`config.mk`:
```
export PLATFORM = ihp-sg13g2
export DESIGN_NAME = uart_tx_cfg
export DESIGN_NICKNAME = d
export VERILOG_FILES = /design/src/rtl/uart_pkg.sv /design/src/rtl/uart_baud_gen.sv /design/src/rtl/uart_tx_cfg.sv
export SDC_FILE = /design/constraint.sdc
export NUM_CORES = 1
export LEC_CHECK = 0
export BUFFER_PORTS_ARGS = -buffer_cell sg13g2_buf_2
export CAP_MARGIN = 20
export CELL_PAD_IN_SITES_DETAIL_PLACEMENT = 1
export CELL_PAD_IN_SITES_GLOBAL_PLACEMENT = 2
export CORE_MARGIN = 20
export CORE_UTILIZATION = 35
export CTS_CLUSTER_DIAMETER = 120
export DETAILED_ROUTE_END_ITERATION = 10
export HOLD_SLACK_MARGIN = 0.02
export PLACE_DENSITY_LB_ADDON = 0.1
export SYNTH_ARGS = -nofsm -noshare
export SYNTH_HDL_FRONTEND = slang
export SYNTH_SLANG_ARGS = --single-unit
```
`constraint.sdc`:
```
create_clock -name clk -period 1.6 [get_ports clk]
set_clock_uncertainty 0.1 [all_clocks]
set_input_delay 0.32 -clock clk [delete_from_list [all_inputs] [get_ports clk]]
set_output_delay 0.32 -clock clk [all_outputs]
set_load 0.01 [all_outputs]
```
`src/rtl/uart_pkg.sv`:
```
// Shared types and helpers for the configurable UART transmitter (and a future receiver).
package uart_pkg;

  typedef enum logic [1:0] {
    PAR_NONE = 2'd0,
    PAR_EVEN = 2'd1,
    PAR_ODD  = 2'd2
  } parity_t;

  typedef enum logic [2:0] {
    IDLE   = 3'd0,
    START  = 3'd1,
    DATA   = 3'd2,
    PARITY = 3'd3,
    STOP   = 3'd4
  } tx_state_t;

  // Data bits per frame: code 0..3 means 5..8, clipped to what the datapath can hold.
  function automatic logic [3:0] bits_decode(input logic [1:0] code, input int unsigned max_bits);
    int unsigned n;
    n = 32'd5 + 32'(code);
    if (n > max_bits) n = max_bits;
    return 4'(n);
  endfunction

endpackage

```
`src/rtl/uart_baud_gen.sv`:
```
// Bit-period down-counter: bit_end fires when the count reaches zero, then reloads the divisor.
module uart_baud_gen #(
  parameter int BAUD_W = 13
) (
  input  logic              clk,
  input  logic              rst_n,
  input  logic              load,
  input  logic [BAUD_W-1:0] divisor,
  input  logic              run,
  output logic              bit_end
);

  logic [BAUD_W-1:0] cnt_q;
  logic [BAUD_W-1:0] div_q;

  assign bit_end = run && (cnt_q == '0);

  // The divisor is captured at load so the period stays fixed for the whole frame.
  always_ff @(posedge clk or negedge rst_n) begin
    if (!rst_n) begin
      cnt_q <= '0;
      div_q <= '0;
    end else if (load) begin
      cnt_q <= divisor;
      div_q <= divisor;
    end else if (bit_end) begin
      cnt_q <= div_q;
    end else if (run) begin
      cnt_q <= cnt_q - 1'b1;
    end
  end

endmodule

```
`src/rtl/uart_tx_cfg.sv`:
```
// Runtime-configurable UART transmitter, LSB first, back-to-back frames with no idle gap.
// Parity support is compiled in only when UART_TX_PARITY_EN is defined.
//   state  | meaning
//   IDLE   | line high, ready for a byte
//   START  | start bit (0)
//   DATA   | data bits from shift register bit 0
//   PARITY | parity bit (only with UART_TX_PARITY_EN)
//   STOP   | one or two stop bits (1)
module uart_tx_cfg
  import uart_pkg::*;
#(
  parameter int DATA_W = 8,
  parameter int BAUD_W = 13
) (
  input  logic              clk,
  input  logic              rst_n,
  input  logic              tx_valid,
  input  logic [DATA_W-1:0] tx_data,
  output logic              tx_ready,
  input  logic [BAUD_W-1:0] cfg_baud,
  input  logic [1:0]        cfg_bits,
  input  logic [1:0]        cfg_parity,
  input  logic              cfg_stop2,
  output logic              tx_busy,
  output logic              tx_done,
  output logic              TX
);

  tx_state_t         state_q, state_d;
  logic [DATA_W-1:0] shift_q;
  logic [2:0]        bit_cnt_q;
  logic [3:0]        bits_q;
  logic              stop2_q;
  logic              stop_idx_q;
  logic              bit_end;
  logic              hs;
  logic              last_data;
  logic              last_stop;
`ifdef UART_TX_PARITY_EN
  logic              par_en_q;
  logic              par_odd_q;
  logic              par_acc_q;
`else
  logic              unused_parity;
  assign unused_parity = ^cfg_parity;
`endif

  uart_baud_gen #(.BAUD_W(BAUD_W)) u_baud (
    .clk     (clk),
    .rst_n   (rst_n),
    .load    (hs),
    .divisor (cfg_baud),
    .run     (state_q != IDLE),
    .bit_end (bit_end)
  );

  assign hs        = tx_valid && tx_ready;
  assign last_data = ({1'b0, bit_cnt_q} == (bits_q - 4'd1));
  assign last_stop = (stop_idx_q == stop2_q);
  assign tx_done   = (state_q == STOP) && bit_end && last_stop;
  assign tx_ready  = (state_q == IDLE) || tx_done;
  assign tx_busy   = (state_q != IDLE);

  always_ff @(posedge clk or negedge rst_n) begin
    if (!rst_n) state_q <= IDLE;
    else        state_q <= state_d;
  end

  always_comb begin
    state_d = state_q;
    unique case (state_q)
      IDLE:   if (hs) state_d = START;
      START:  if (bit_end) state_d = DATA;
      DATA: begin
        if (bit_end && last_data) begin
`ifdef UART_TX_PARITY_EN
          state_d = par_en_q ? PARITY : STOP;
`else
          state_d = STOP;
`endif
        end
      end
      PARITY: if (bit_end) state_d = STOP;
      STOP:   if (bit_end && last_stop) state_d = hs ? START : IDLE;
      default: state_d = IDLE;
    endcase
  end

  always_comb begin
    TX = 1'b1;
    unique case (state_q)
      START:  TX = 1'b0;
      DATA:   TX = shift_q[0];
`ifdef UART_TX_PARITY_EN
      PARITY: TX = par_acc_q ^ par_odd_q;
`endif
      default: TX = 1'b1;
    endcase
  end

  // Frame-local copies: config is only honoured at the handshake.
  always_ff @(posedge clk or negedge rst_n) begin
    if (!rst_n) begin
      shift_q    <= '1;
      bit_cnt_q  <= '0;
      bits_q     <= '0;
      stop2_q    <= 1'b0;
      stop_idx_q <= 1'b0;
`ifdef UART_TX_PARITY_EN
      par_en_q   <= 1'b0;
      par_odd_q  <= 1'b0;
      par_acc_q  <= 1'b0;
`endif
    end else if (hs) begin
      shift_q    <= tx_data;
      bit_cnt_q  <= '0;
      bits_q     <= bits_decode(cfg_bits, DATA_W);
      stop2_q    <= cfg_stop2;
      stop_idx_q <= 1'b0;
`ifdef UART_TX_PARITY_EN
      par_en_q   <= (cfg_parity == PAR_EVEN) || (cfg_parity == PAR_ODD);
      par_odd_q  <= (cfg_parity == PAR_ODD);
      par_acc_q  <= 1'b0;
`endif
    end else if (bit_end) begin
      if (state_q == DATA) begin
        shift_q   <= {1'b1, shift_q[DATA_W-1:1]};
        bit_cnt_q <= bit_cnt_q + 3'd1;
`ifdef UART_TX_PARITY_EN
        par_acc_q <= par_acc_q ^ shift_q[0];
`endif
      end
      if (state_q == STOP) stop_idx_q <= 1'b1;
    end
  end

endmodule

```
==> metrics.yaml, run 1 <==
status: "finished with violations"
violations: "setup timing"
overflow: 0
final_hold_viol_count: 0
nNetsFinal: 368
cts_tree: "built"
grt_pass1_vias: 2326
finalSetupViolCount: 1
min_from: "tx_data[7]"
pre_cts_ws_ns: -0.0104
dieArea_mm2: 0.0232
synthDistinctLibCells: 30
grt_max_degree: 9
drt-pass1-iter-count: 4
synth_fp_nets: 284
pwr-share-seq_pct: 62.8
grt_first_pass_wirelength_um: 14500
clock_path_buffers: 2
leakagePower_nw: 434
internal-power_mw: 2.97
synthTopCellsByArea: "dfrbpq_1 51%, mux2_1 5.8%, o21ai_1 5.5%"
portBuffers: 30
wire_per_inst_um: 25.8
cts_sinks: 46
drv_slew: 0
routed_wl_um: 8750
synth_top_area_share_pct: 51.0
ant_nets: 0
max_cap_viol_count: 0
vias: 2069
synth_area_mm2: 0.00442
rr_startpoint: "u_baud.cnt_q[1]$_DFFE_PN0P_"
critPathRequiredTime_ns: 1.18
drv_fanout: 0
syn_inst: 255
core_area_mm2: 0.0123
route.detailed.drc: 0
critPathKind: "flip-flop to primary output"
die_h_um: 152
grt_setup_unrepaired: "true"
area_growth_pct: 17.8
period_needed_ns: 1.61
p_comb_share_pct: 25.0
synth_commonest_cells: "46 x dfrbpq_1, 27 x o21ai_1, 19 x nand3_1, 16 x nand2_1, 16 x nor2_1"
critPathLaunchType: "flip-flop"
place.gp.congestion: 0.498
startpoint: "u_baud.cnt_q[1]$_DFFE_PN0P_"
antenna_found_initial: 0
power.density_mw_per_mm2: 746
crit_chain: "or4_1 > nor4_2 > nand2_2 > buf_1 > nor2_2 > buf_2"
yosysWarnings: 1
n_antenna_cell: 0
finalHoldWorstSlack_ns: 0.135
root_buffer: "buf_4"
clock.fmax_ghz: 0.622
yosysMostFrequentCell: "dfrbpq_1"
rows: 29
synth_ff_type: "dfrbpq_1"
switching_share_pct: 23.6
period_share_pct: 101
cp_max_fo: 2
power.switching_mw: 0.917
die_x_um: 152
slew_headroom_pct: 90.1
drive_gt1_share_pct: 18.6
track_usage_pct: 5.45
critPathArrivalTime_ns: 1.19
setup_tns_ns: -0.00854
cp-end-kind: "primary output"
cpPeakStageDelay_ns: 0.24
clock_power_share_pct: 12.2
ys_seq_area_share_pct: 51.0
cts.htree.levels: 3
drtIter0Drc: 83
setup_ws_ns: -0.00854
initial_core_util_pct: 36.0
worstSkewPairLatency_ns: 0.23
min_path_type: "primary input to flip-flop"
syn_area_per_cell_um2: 17.3
yosysTopAreaCell: "dfrbpq_1"
nFillCells: 874
via_per_inst: 6.10
place_hpwl_um: 6750
ios: 33
cts_hold_buffers: 0
cts_buffers: 9
tapCellCount: 0
tightest_slew_ns: 0.249
synth_seq_cells: 46
cts.clk_slew.worst_paths_ns: 0.05
crit_path_top_delay_cell: "or4_1"
ir_drop_mv: 5.32
## layer usage
layer   vias to the layer above  track usage (%)  wire length [um]
Metal2                      943             14.3              4990
Metal3                        9             8.19              3730
Metal4                        2                0                28
Metal1                     1115                -                 -
Metal5                        -                0                 3
## state kept, by name, indices dropped and copies added (netlist names)
signal / flops
u_baud.cnt_q: 13
u_baud.div_q: 13
shift_q: 8
bits_q: 4
bit_cnt_q: 3
state_q: 3
stop2_q: 1
stop_idx_q: 1
## layout by cell type (no fill, tap or decap), drive strengths merged
cell type | netlist | routed
buf | 12 | 94
nor4 | 5 | 5
and3 | 2 | 2
nand2b | 6 | 6
a21oi | 11 | 11
inv | 10 | 12
nand4 | 6 | 6
or4 | 3 | 3
xor2 | 4 | 4
nand2 | 16 | 16
nand3b | 3 | 3
nand3 | 19 | 19
and2 | 5 | 5
dfrbpq | 46 | 46
or3 | 2 | 2
nor2b | 4 | 4
mux2 | 14 | 14
a22oi | 11 | 11
nor2 | 16 | 16
o21ai | 27 | 27
a21o | 10 | 10
nor3 | 12 | 12
or2 | 6 | 6
xnor2 | 5 | 5
## logic make-up after synthesis
group,after synthesis,share of synthesized area (%)
XOR/XNOR,9,2.96
AND/OR/NAND/NOR,105,22.1
multiplexers,14,5.75
flip-flops,46,51.0
AO/OA/AOI/OAI,59,13.5
buffers and inverters,22,4.72
## critical path: cells and delay by family (launching register included)
family	cells	cell delay [ns]
AND/OR/NAND/NOR	4	0.60
flip-flops	1	0.18
buffers and inverters	2	0.18
## area by class of cell
cell class,instances,area [um2],share of cell area (%)
inverters,10,54.4,1.05
flip-flops and latches,46,2260,43.4
clock inverters,2,10.9,0.209
repair buffers,85,775,14.9
clock buffers,9,131,2.51
multi-input cells,187,1970,37.9
## path summary, 6_finish.rpt
kind | end | slack [ns] | cells after the start
min reg2reg | shift_q[7]$_DFFE_PN1P_ | 0.19 | 2
max in group asynchronous | u_baud.div_q[4]$_DFFE_PN0P_ | 0.72 | 3
min in group asynchronous | bit_cnt_q[1]$_DFFE_PN0P_ | 0.22 | 1
min | shift_q[7]$_DFFE_PN1P_ | 0.14 | 2
max | tx_done | -0.009 | 6
max reg2reg | shift_q[2]$_DFFE_PN1P_ | 0.02 | 9
## power by group through the flow
stage / combinational (mW) / clock, mW / sequential, mW
2_1_floorplan: 0.662 / 0 / 2.43
3_3_place_gp: 0.930 / 0 / 2.46
3_5_place_dp: 0.944 / 0 / 2.47
4_1_cts: 0.974 / 0.501 / 2.44
5_1_grt: 1.09 / 0.548 / 2.49
6_report: 0.970 / 0.475 / 2.44
## metrics by stage
stage	total power, mW	utilization (%)	instances	instance area, um2
floorplan	3.09	-	255	4420
global placement	3.39	40.5	321	4960
detailed placement	3.41	40.5	321	4960
CTS	3.92	42.2	337	5170
global route	4.13	42.4	339	5200
finish	3.88	42.4	339	5200
## timing repair
action,in CTS,in global routing
setup buffers,5,2
setup endpoints to repair,15,38
pin swaps,4,2
gates resized for setup,7,3
(Power assumes the default switching activity.)
==> run 2: changes to the inputs <==
--- a/config.mk
+++ b/config.mk
@@ -9,7 +9,7 @@
 export CAP_MARGIN = 20
 export CELL_PAD_IN_SITES_DETAIL_PLACEMENT = 1
 export CELL_PAD_IN_SITES_GLOBAL_PLACEMENT = 2
-export CORE_MARGIN = 20
+export CORE_MARGIN = 35
 export CORE_UTILIZATION = 35
 export CTS_CLUSTER_DIAMETER = 120
 export DETAILED_ROUTE_END_ITERATION = 10
==> metrics.yaml, run 2 (synthesis gave the netlist of run 1 again) <==
status: "finished with violations"
violations: "setup timing"
critPathArrivalTime_ns: 1.19  # about the same
via_per_inst: 6.18  # +1.3%
switching_share_pct: 23.9  # +0.34 points
ant_nets: 0  # unchanged
vias: 2053  # -0.77%
min_path_type: "primary input to flip-flop"
final_common_cell: "dfrbpq_1"
mostFrequentLayoutCells: "45 x dfrbpq_1, 37 x buf_2, 36 x buf_1"
routed_wl_um: 9590  # +9.6%
overflow: 0  # unchanged
antenna_found_initial: 0  # unchanged
grt_first_pass_wirelength_um: 14700  # +1.5%
route.detailed.drc: 0  # unchanged
critPathRequiredTime_ns: 1.18  # about the same
tightest_slew_ns: 0.307  # +0.0580 ns
cts_hold_buffers: 0  # unchanged
power.switching_mw: 0.932  # +1.6%
wl_metal2_um: 5400  # +8.2%
worstSkewPairLatency_ns: 0.24  # about the same
critPathKind: "flip-flop to primary output"
initial_core_util_pct: 37.3  # +1.3 points
portBuffers: 30  # unchanged
period_share_pct: 100  # about the same
dp.cells: 317  # -1.2%
ir_drop_mv: 5.49  # +3.3%
critPathLaunchType: "flip-flop"
clock_power_share_pct: 12.6  # +0.4 points
cts.htree.levels: 3  # unchanged
tapCellCount: 0  # unchanged
total_power_mw: 3.89  # +0.22%
final_hold_viol_count: 0  # unchanged
dieArea_mm2: 0.0333  # +43%
drtIter0Drc: 88  # +6.0%
drive_gt1_share_pct: 17.8  # -0.81 points
place_area_mm2: 0.00494  # -0.48%
cts_tree: "built"
top_layer: "Metal4"
pre_cts_ws_ns: -0.00402  # +0.00637 ns
die_h_um: 182  # +20%
slew_headroom_pct: 87.7  # -2.3 points
nNetsFinal: 361  # -1.9%
place.gp.congestion: 0.472  # -5.3%
internal-power_mw: 2.96  # -0.22%
metal4WireLength_um: 110  # +290%
cts_buffers: 9  # unchanged
grt_max_degree: 9  # unchanged
root_buffer: "buf_4"
leakagePower_nw: 415  # -4.5%
grt_setup_unrepaired: "true"
fin_area_mm2: 0.00513  # -1.5%
track_usage_pct: 3.94  # -1.5 points
grt_pass1_vias: 2195  # -5.6%
postLayoutCoreUtil_pct: 43.3  # +0.86 points
cp-end-kind: "primary output"
area_growth_pct: 16.0
multi_input_area_mm2: 0.00197  # -0.28%
drv_slew: 0  # unchanged
drv_fanout: 0  # unchanged
cts_sinks: 46  # unchanged
pwr-share-seq_pct: 62.5  # -0.3 points
cts.clk_slew.worst_paths_ns: 0.05  # about the same
p_comb_share_pct: 25.0  # about the same
period_needed_ns: 1.61  # -0.00115 ns
finalHoldWorstSlack_ns: 0.132  # -0.00372 ns
dr_wl_metal3_um: 4090  # +9.5%
clock_path_buffers: 2  # unchanged
finalSetupViolCount: 1  # unchanged
clock.fmax_ghz: 0.622  # about the same
setup_ws_ns: -0.00739  # +0.00115 ns
cp_max_fo: 2  # unchanged
seq_area_mm2: 0.00226  # -0.16%
wire_per_inst_um: 28.9  # +12%
largestRegisters: "u_baud.cnt_q x13, u_baud.div_q x13, shift_q x8"
die_x_um: 182  # +20%
max_cap_viol_count: 0  # unchanged
setup_tns_ns: -0.00739  # +0.00115 ns
ios: 33  # unchanged
instances_no_fill: 332  # -2.1%
drt-pass1-iter-count: 4  # unchanged
power.density_mw_per_mm2: 759  # +1.7%
rows: 28  # -3.4%
nFillCells: 840  # -3.9%
n_antenna_cell: 0  # unchanged
place_hpwl_um: 7390  # +9.5%
core_area_mm2: 0.0118  # -3.4%
## run 2: final cells by class
type	count	area share [%]
Clock inverter	2	0.212
Multi-Input combinational cell	187	38.4
Clock buffer	9	2.55
Sequential cell	46	44.0
Timing Repair Buffer	78	13.8
Inverter	10	1.06
## run 2: worst paths after layout
path / from / endpoint / slack (ns) / depth (start not counted)
min: tx_data[7] / shift_q[7]$_DFFE_PN1P_ / 0.13 / 2
min in group asynchronous: rst_n / state_q[2]$_DFFE_PN0P_ / 0.22 / 1
max: u_baud.cnt_q[7]$_DFFE_PN0P_ / tx_ready / -0.007 / 6
max reg2reg: u_baud.cnt_q[7]$_DFFE_PN0P_ / bits_q[3]$_DFFE_PN0P_ / 0.03 / 8
min reg2reg: shift_q[7]$_DFFE_PN1P_ / shift_q[7]$_DFFE_PN1P_ / 0.21 / 2
max in group asynchronous: rst_n / u_baud.div_q[8]$_DFFE_PN0P_ / 0.80 / 3
## run 2: timing repair
action,CTS,global route
setup buffers,2,2
gates resized for setup,2,4
pin swaps,2,2
endpoints found under the setup margin,3,22
## run 2: power by group through the flow
stage | clock, mW | sequential, mW | combinational [mW]
after floorplan | 0 | 2.43 | 0.662
after global placement | 0 | 2.45 | 0.947
after detailed placement | 0 | 2.46 | 0.969
after CTS | 0.505 | 2.44 | 0.972
after global routing | 0.551 | 2.47 | 1.08
final | 0.489 | 2.43 | 0.972
## run 2: worst max-delay path, stage by stage, from the launching register on
cell and delay (ns):
dfrbpq_2 0.19, or4_1 0.22, nor4_2 0.22, nand2_2 0.10, nand2_2 0.05, and2_1 0.09
buf_2 0.08
## run 2: layer usage
metal / vias to the layer above / GRT usage, %
Metal1: 1103 / -
Metal2: 920 / 10.1
Metal3: 30 / 6.07
Metal4: 0 / 0
Metal5: - / 0
==> run 3: changes to the inputs <==
--- a/config.mk
+++ b/config.mk
@@ -15,6 +15,7 @@
 export DETAILED_ROUTE_END_ITERATION = 10
 export HOLD_SLACK_MARGIN = 0.02
 export PLACE_DENSITY_LB_ADDON = 0.1
+export RECOVER_POWER = 100
 export SYNTH_ARGS = -nofsm -noshare
 export SYNTH_HDL_FRONTEND = slang
 export SYNTH_SLANG_ARGS = --single-unit
==> metrics.yaml, run 3 (synthesis gave the netlist of run 1 again) <==
dr_wl_metal3_um: 4070  # -0.37%
cts_tree: "built"
critPathLaunchType: "flip-flop"
portBuffers: 30  # unchanged
ios: 33  # unchanged
ant_nets: 0  # unchanged
final_hold_viol_count: 0  # unchanged
final_common_cell: "dfrbpq_1"
rows: 28  # unchanged
grt_setup_unrepaired: "true"
critPathKind: "flip-flop to primary output"
core_area_mm2: 0.0118  # unchanged
place_area_mm2: 0.00494  # unchanged
violations: "setup timing"
clock.fmax_ghz: 0.622  # about the same
largestRegisters: "u_baud.cnt_q x13, u_baud.div_q x13, shift_q x8"
drv_slew: 0  # unchanged
grt_max_degree: 9  # unchanged
max_cap_viol_count: 0  # unchanged
via_per_inst: 6.18  # about the same
period_needed_ns: 1.61  # -0.000300 ns
root_buffer: "buf_4"
place.gp.congestion: 0.472  # unchanged
setup_tns_ns: -0.0110  # -0.00361 ns
die_h_um: 182  # unchanged
status: "finished with violations"
fin_area_mm2: 0.00508  # -0.88%
setup_ws_ns: -0.00709  # +0.000300 ns
wire_per_inst_um: 28.8  # -0.28%
period_share_pct: 100  # about the same
grt_first_pass_wirelength_um: 14700  # unchanged
cts_hold_buffers: 0  # unchanged
initial_core_util_pct: 37.3  # unchanged
clock_path_buffers: 2  # unchanged
ir_drop_mv: 5.51  # +0.38%
nNetsFinal: 361  # unchanged
tightest_slew_ns: 0.296  # -0.0115 ns
cts_sinks: 46  # unchanged
power.density_mw_per_mm2: 763  # +0.42%
drt-pass1-iter-count: 4  # unchanged
cp-end-kind: "primary output"
cts.htree.levels: 3  # unchanged
min_path_type: "primary input to flip-flop"
finalSetupViolCount: 2  # +1
routed_wl_um: 9560  # -0.28%
drv_fanout: 0  # unchanged
cts.clk_slew.worst_paths_ns: 0.05  # about the same
n_antenna_cell: 0  # unchanged
drive_gt1_share_pct: 16.0  # -1.8 points
cts_buffers: 9  # unchanged
overflow: 0  # unchanged
route.detailed.drc: 0  # unchanged
critPathRequiredTime_ns: 1.18  # about the same
place_hpwl_um: 7390  # unchanged
cp_max_fo: 2  # unchanged
area_growth_pct: 15.0
total_power_mw: 3.87  # -0.47%
vias: 2051  # -0.097%
finalHoldWorstSlack_ns: 0.132  # +0.000757 ns
dieArea_mm2: 0.0333  # unchanged
grt_pass1_vias: 2195  # unchanged
die_x_um: 182  # unchanged
drtIter0Drc: 78  # -11%
leakagePower_nw: 415  # +0.16%
metal4WireLength_um: 85  # -23%
mostFrequentLayoutCells: "45 x dfrbpq_1, 42 x buf_1, 34 x buf_2"
slew_headroom_pct: 88.2  # +0.46 points
track_usage_pct: 3.94  # unchanged
antenna_found_initial: 0  # unchanged
wl_metal2_um: 5410  # +0.22%
worstSkewPairLatency_ns: 0.24  # about the same
tapCellCount: 0  # unchanged
critPathArrivalTime_ns: 1.19  # about the same
-- run 3: changes by cell type in the layout (fill, tap and decap cells not counted) --
cell and delta:
buf_1 +6, buf_2 -3, buf_8 -2, buf_4 -1
-- run 3: critical path: stages, from the launching register on --
cell and delay, ns:
dfrbpq_2 0.19, or4_1 0.22, nor4_2 0.22, nand2_2 0.10, nand2_2 0.05, and2_1 0.09, buf_2 0.08
-- run 3: cell type report --
cell class                 instances  area, um2
fill                             848       6760
multi-input combinational        187       1970
clock inverter                     2       10.9
inverter                          10       54.4
clock buffer                       9        131
timing repair buffer              78        660
sequential                        46       2260
-- run 3: worst paths after layout --
kind	start	to	slack, ns	depth (start not counted)
min in group asynchronous	rst_n	state_q[2]$_DFFE_PN0P_	0.31	1
worst max-delay path	u_baud.cnt_q[7]$_DFFE_PN0P_	tx_ready	-0.007	6
worst min register to register	shift_q[7]$_DFFE_PN1P_	shift_q[7]$_DFFE_PN1P_	0.21	2
max in group asynchronous	rst_n	u_baud.div_q[8]$_DFFE_PN0P_	0.56	3
worst min-delay path	tx_data[7]	shift_q[7]$_DFFE_PN1P_	0.13	2
worst max register to register	u_baud.cnt_q[7]$_DFFE_PN0P_	bits_q[3]$_DFFE_PN0P_	0	8
-- run 3: metrics by stage --
| stage | instances | setup slack, ns | util [%] |
|---|---|---|---|
| 6_report | 332 | -0.00709 | 42.9 |
| 5_1_grt | 332 | -0.114 | 42.9 |
| 4_1_cts | 330 | -0.0403 | 43.1 |
| 3_5_place_dp | 317 | -0.00402 | 41.7 |
| 3_3_place_gp | 317 | 0.0573 | 41.7 |
| 2_1_floorplan | 255 | 0.122 | - |
-- run 3: per-layer routing --
layer   track usage (%)  vias up  part of all wire, %
Metal5                0        -                    0
Metal4                0        0                 0.89
Metal3             6.07       23                   43
Metal2             10.1      923                   57
Metal1                -     1105                    -
-- run 3: what timing repair did --
action                                  in CTS  in global routing
setup buffers                                2                  2
gates resized for setup                      2                  4
endpoints found under the setup margin       3                 22
pin swaps                                    2                  2
-- run 3: report_power, final --
group	switching [mW]	total [mW]	internal, mW
clock	0.273	0.485	0.211
combinational	0.466	0.957	0.491
sequential	0.187	2.43	2.25
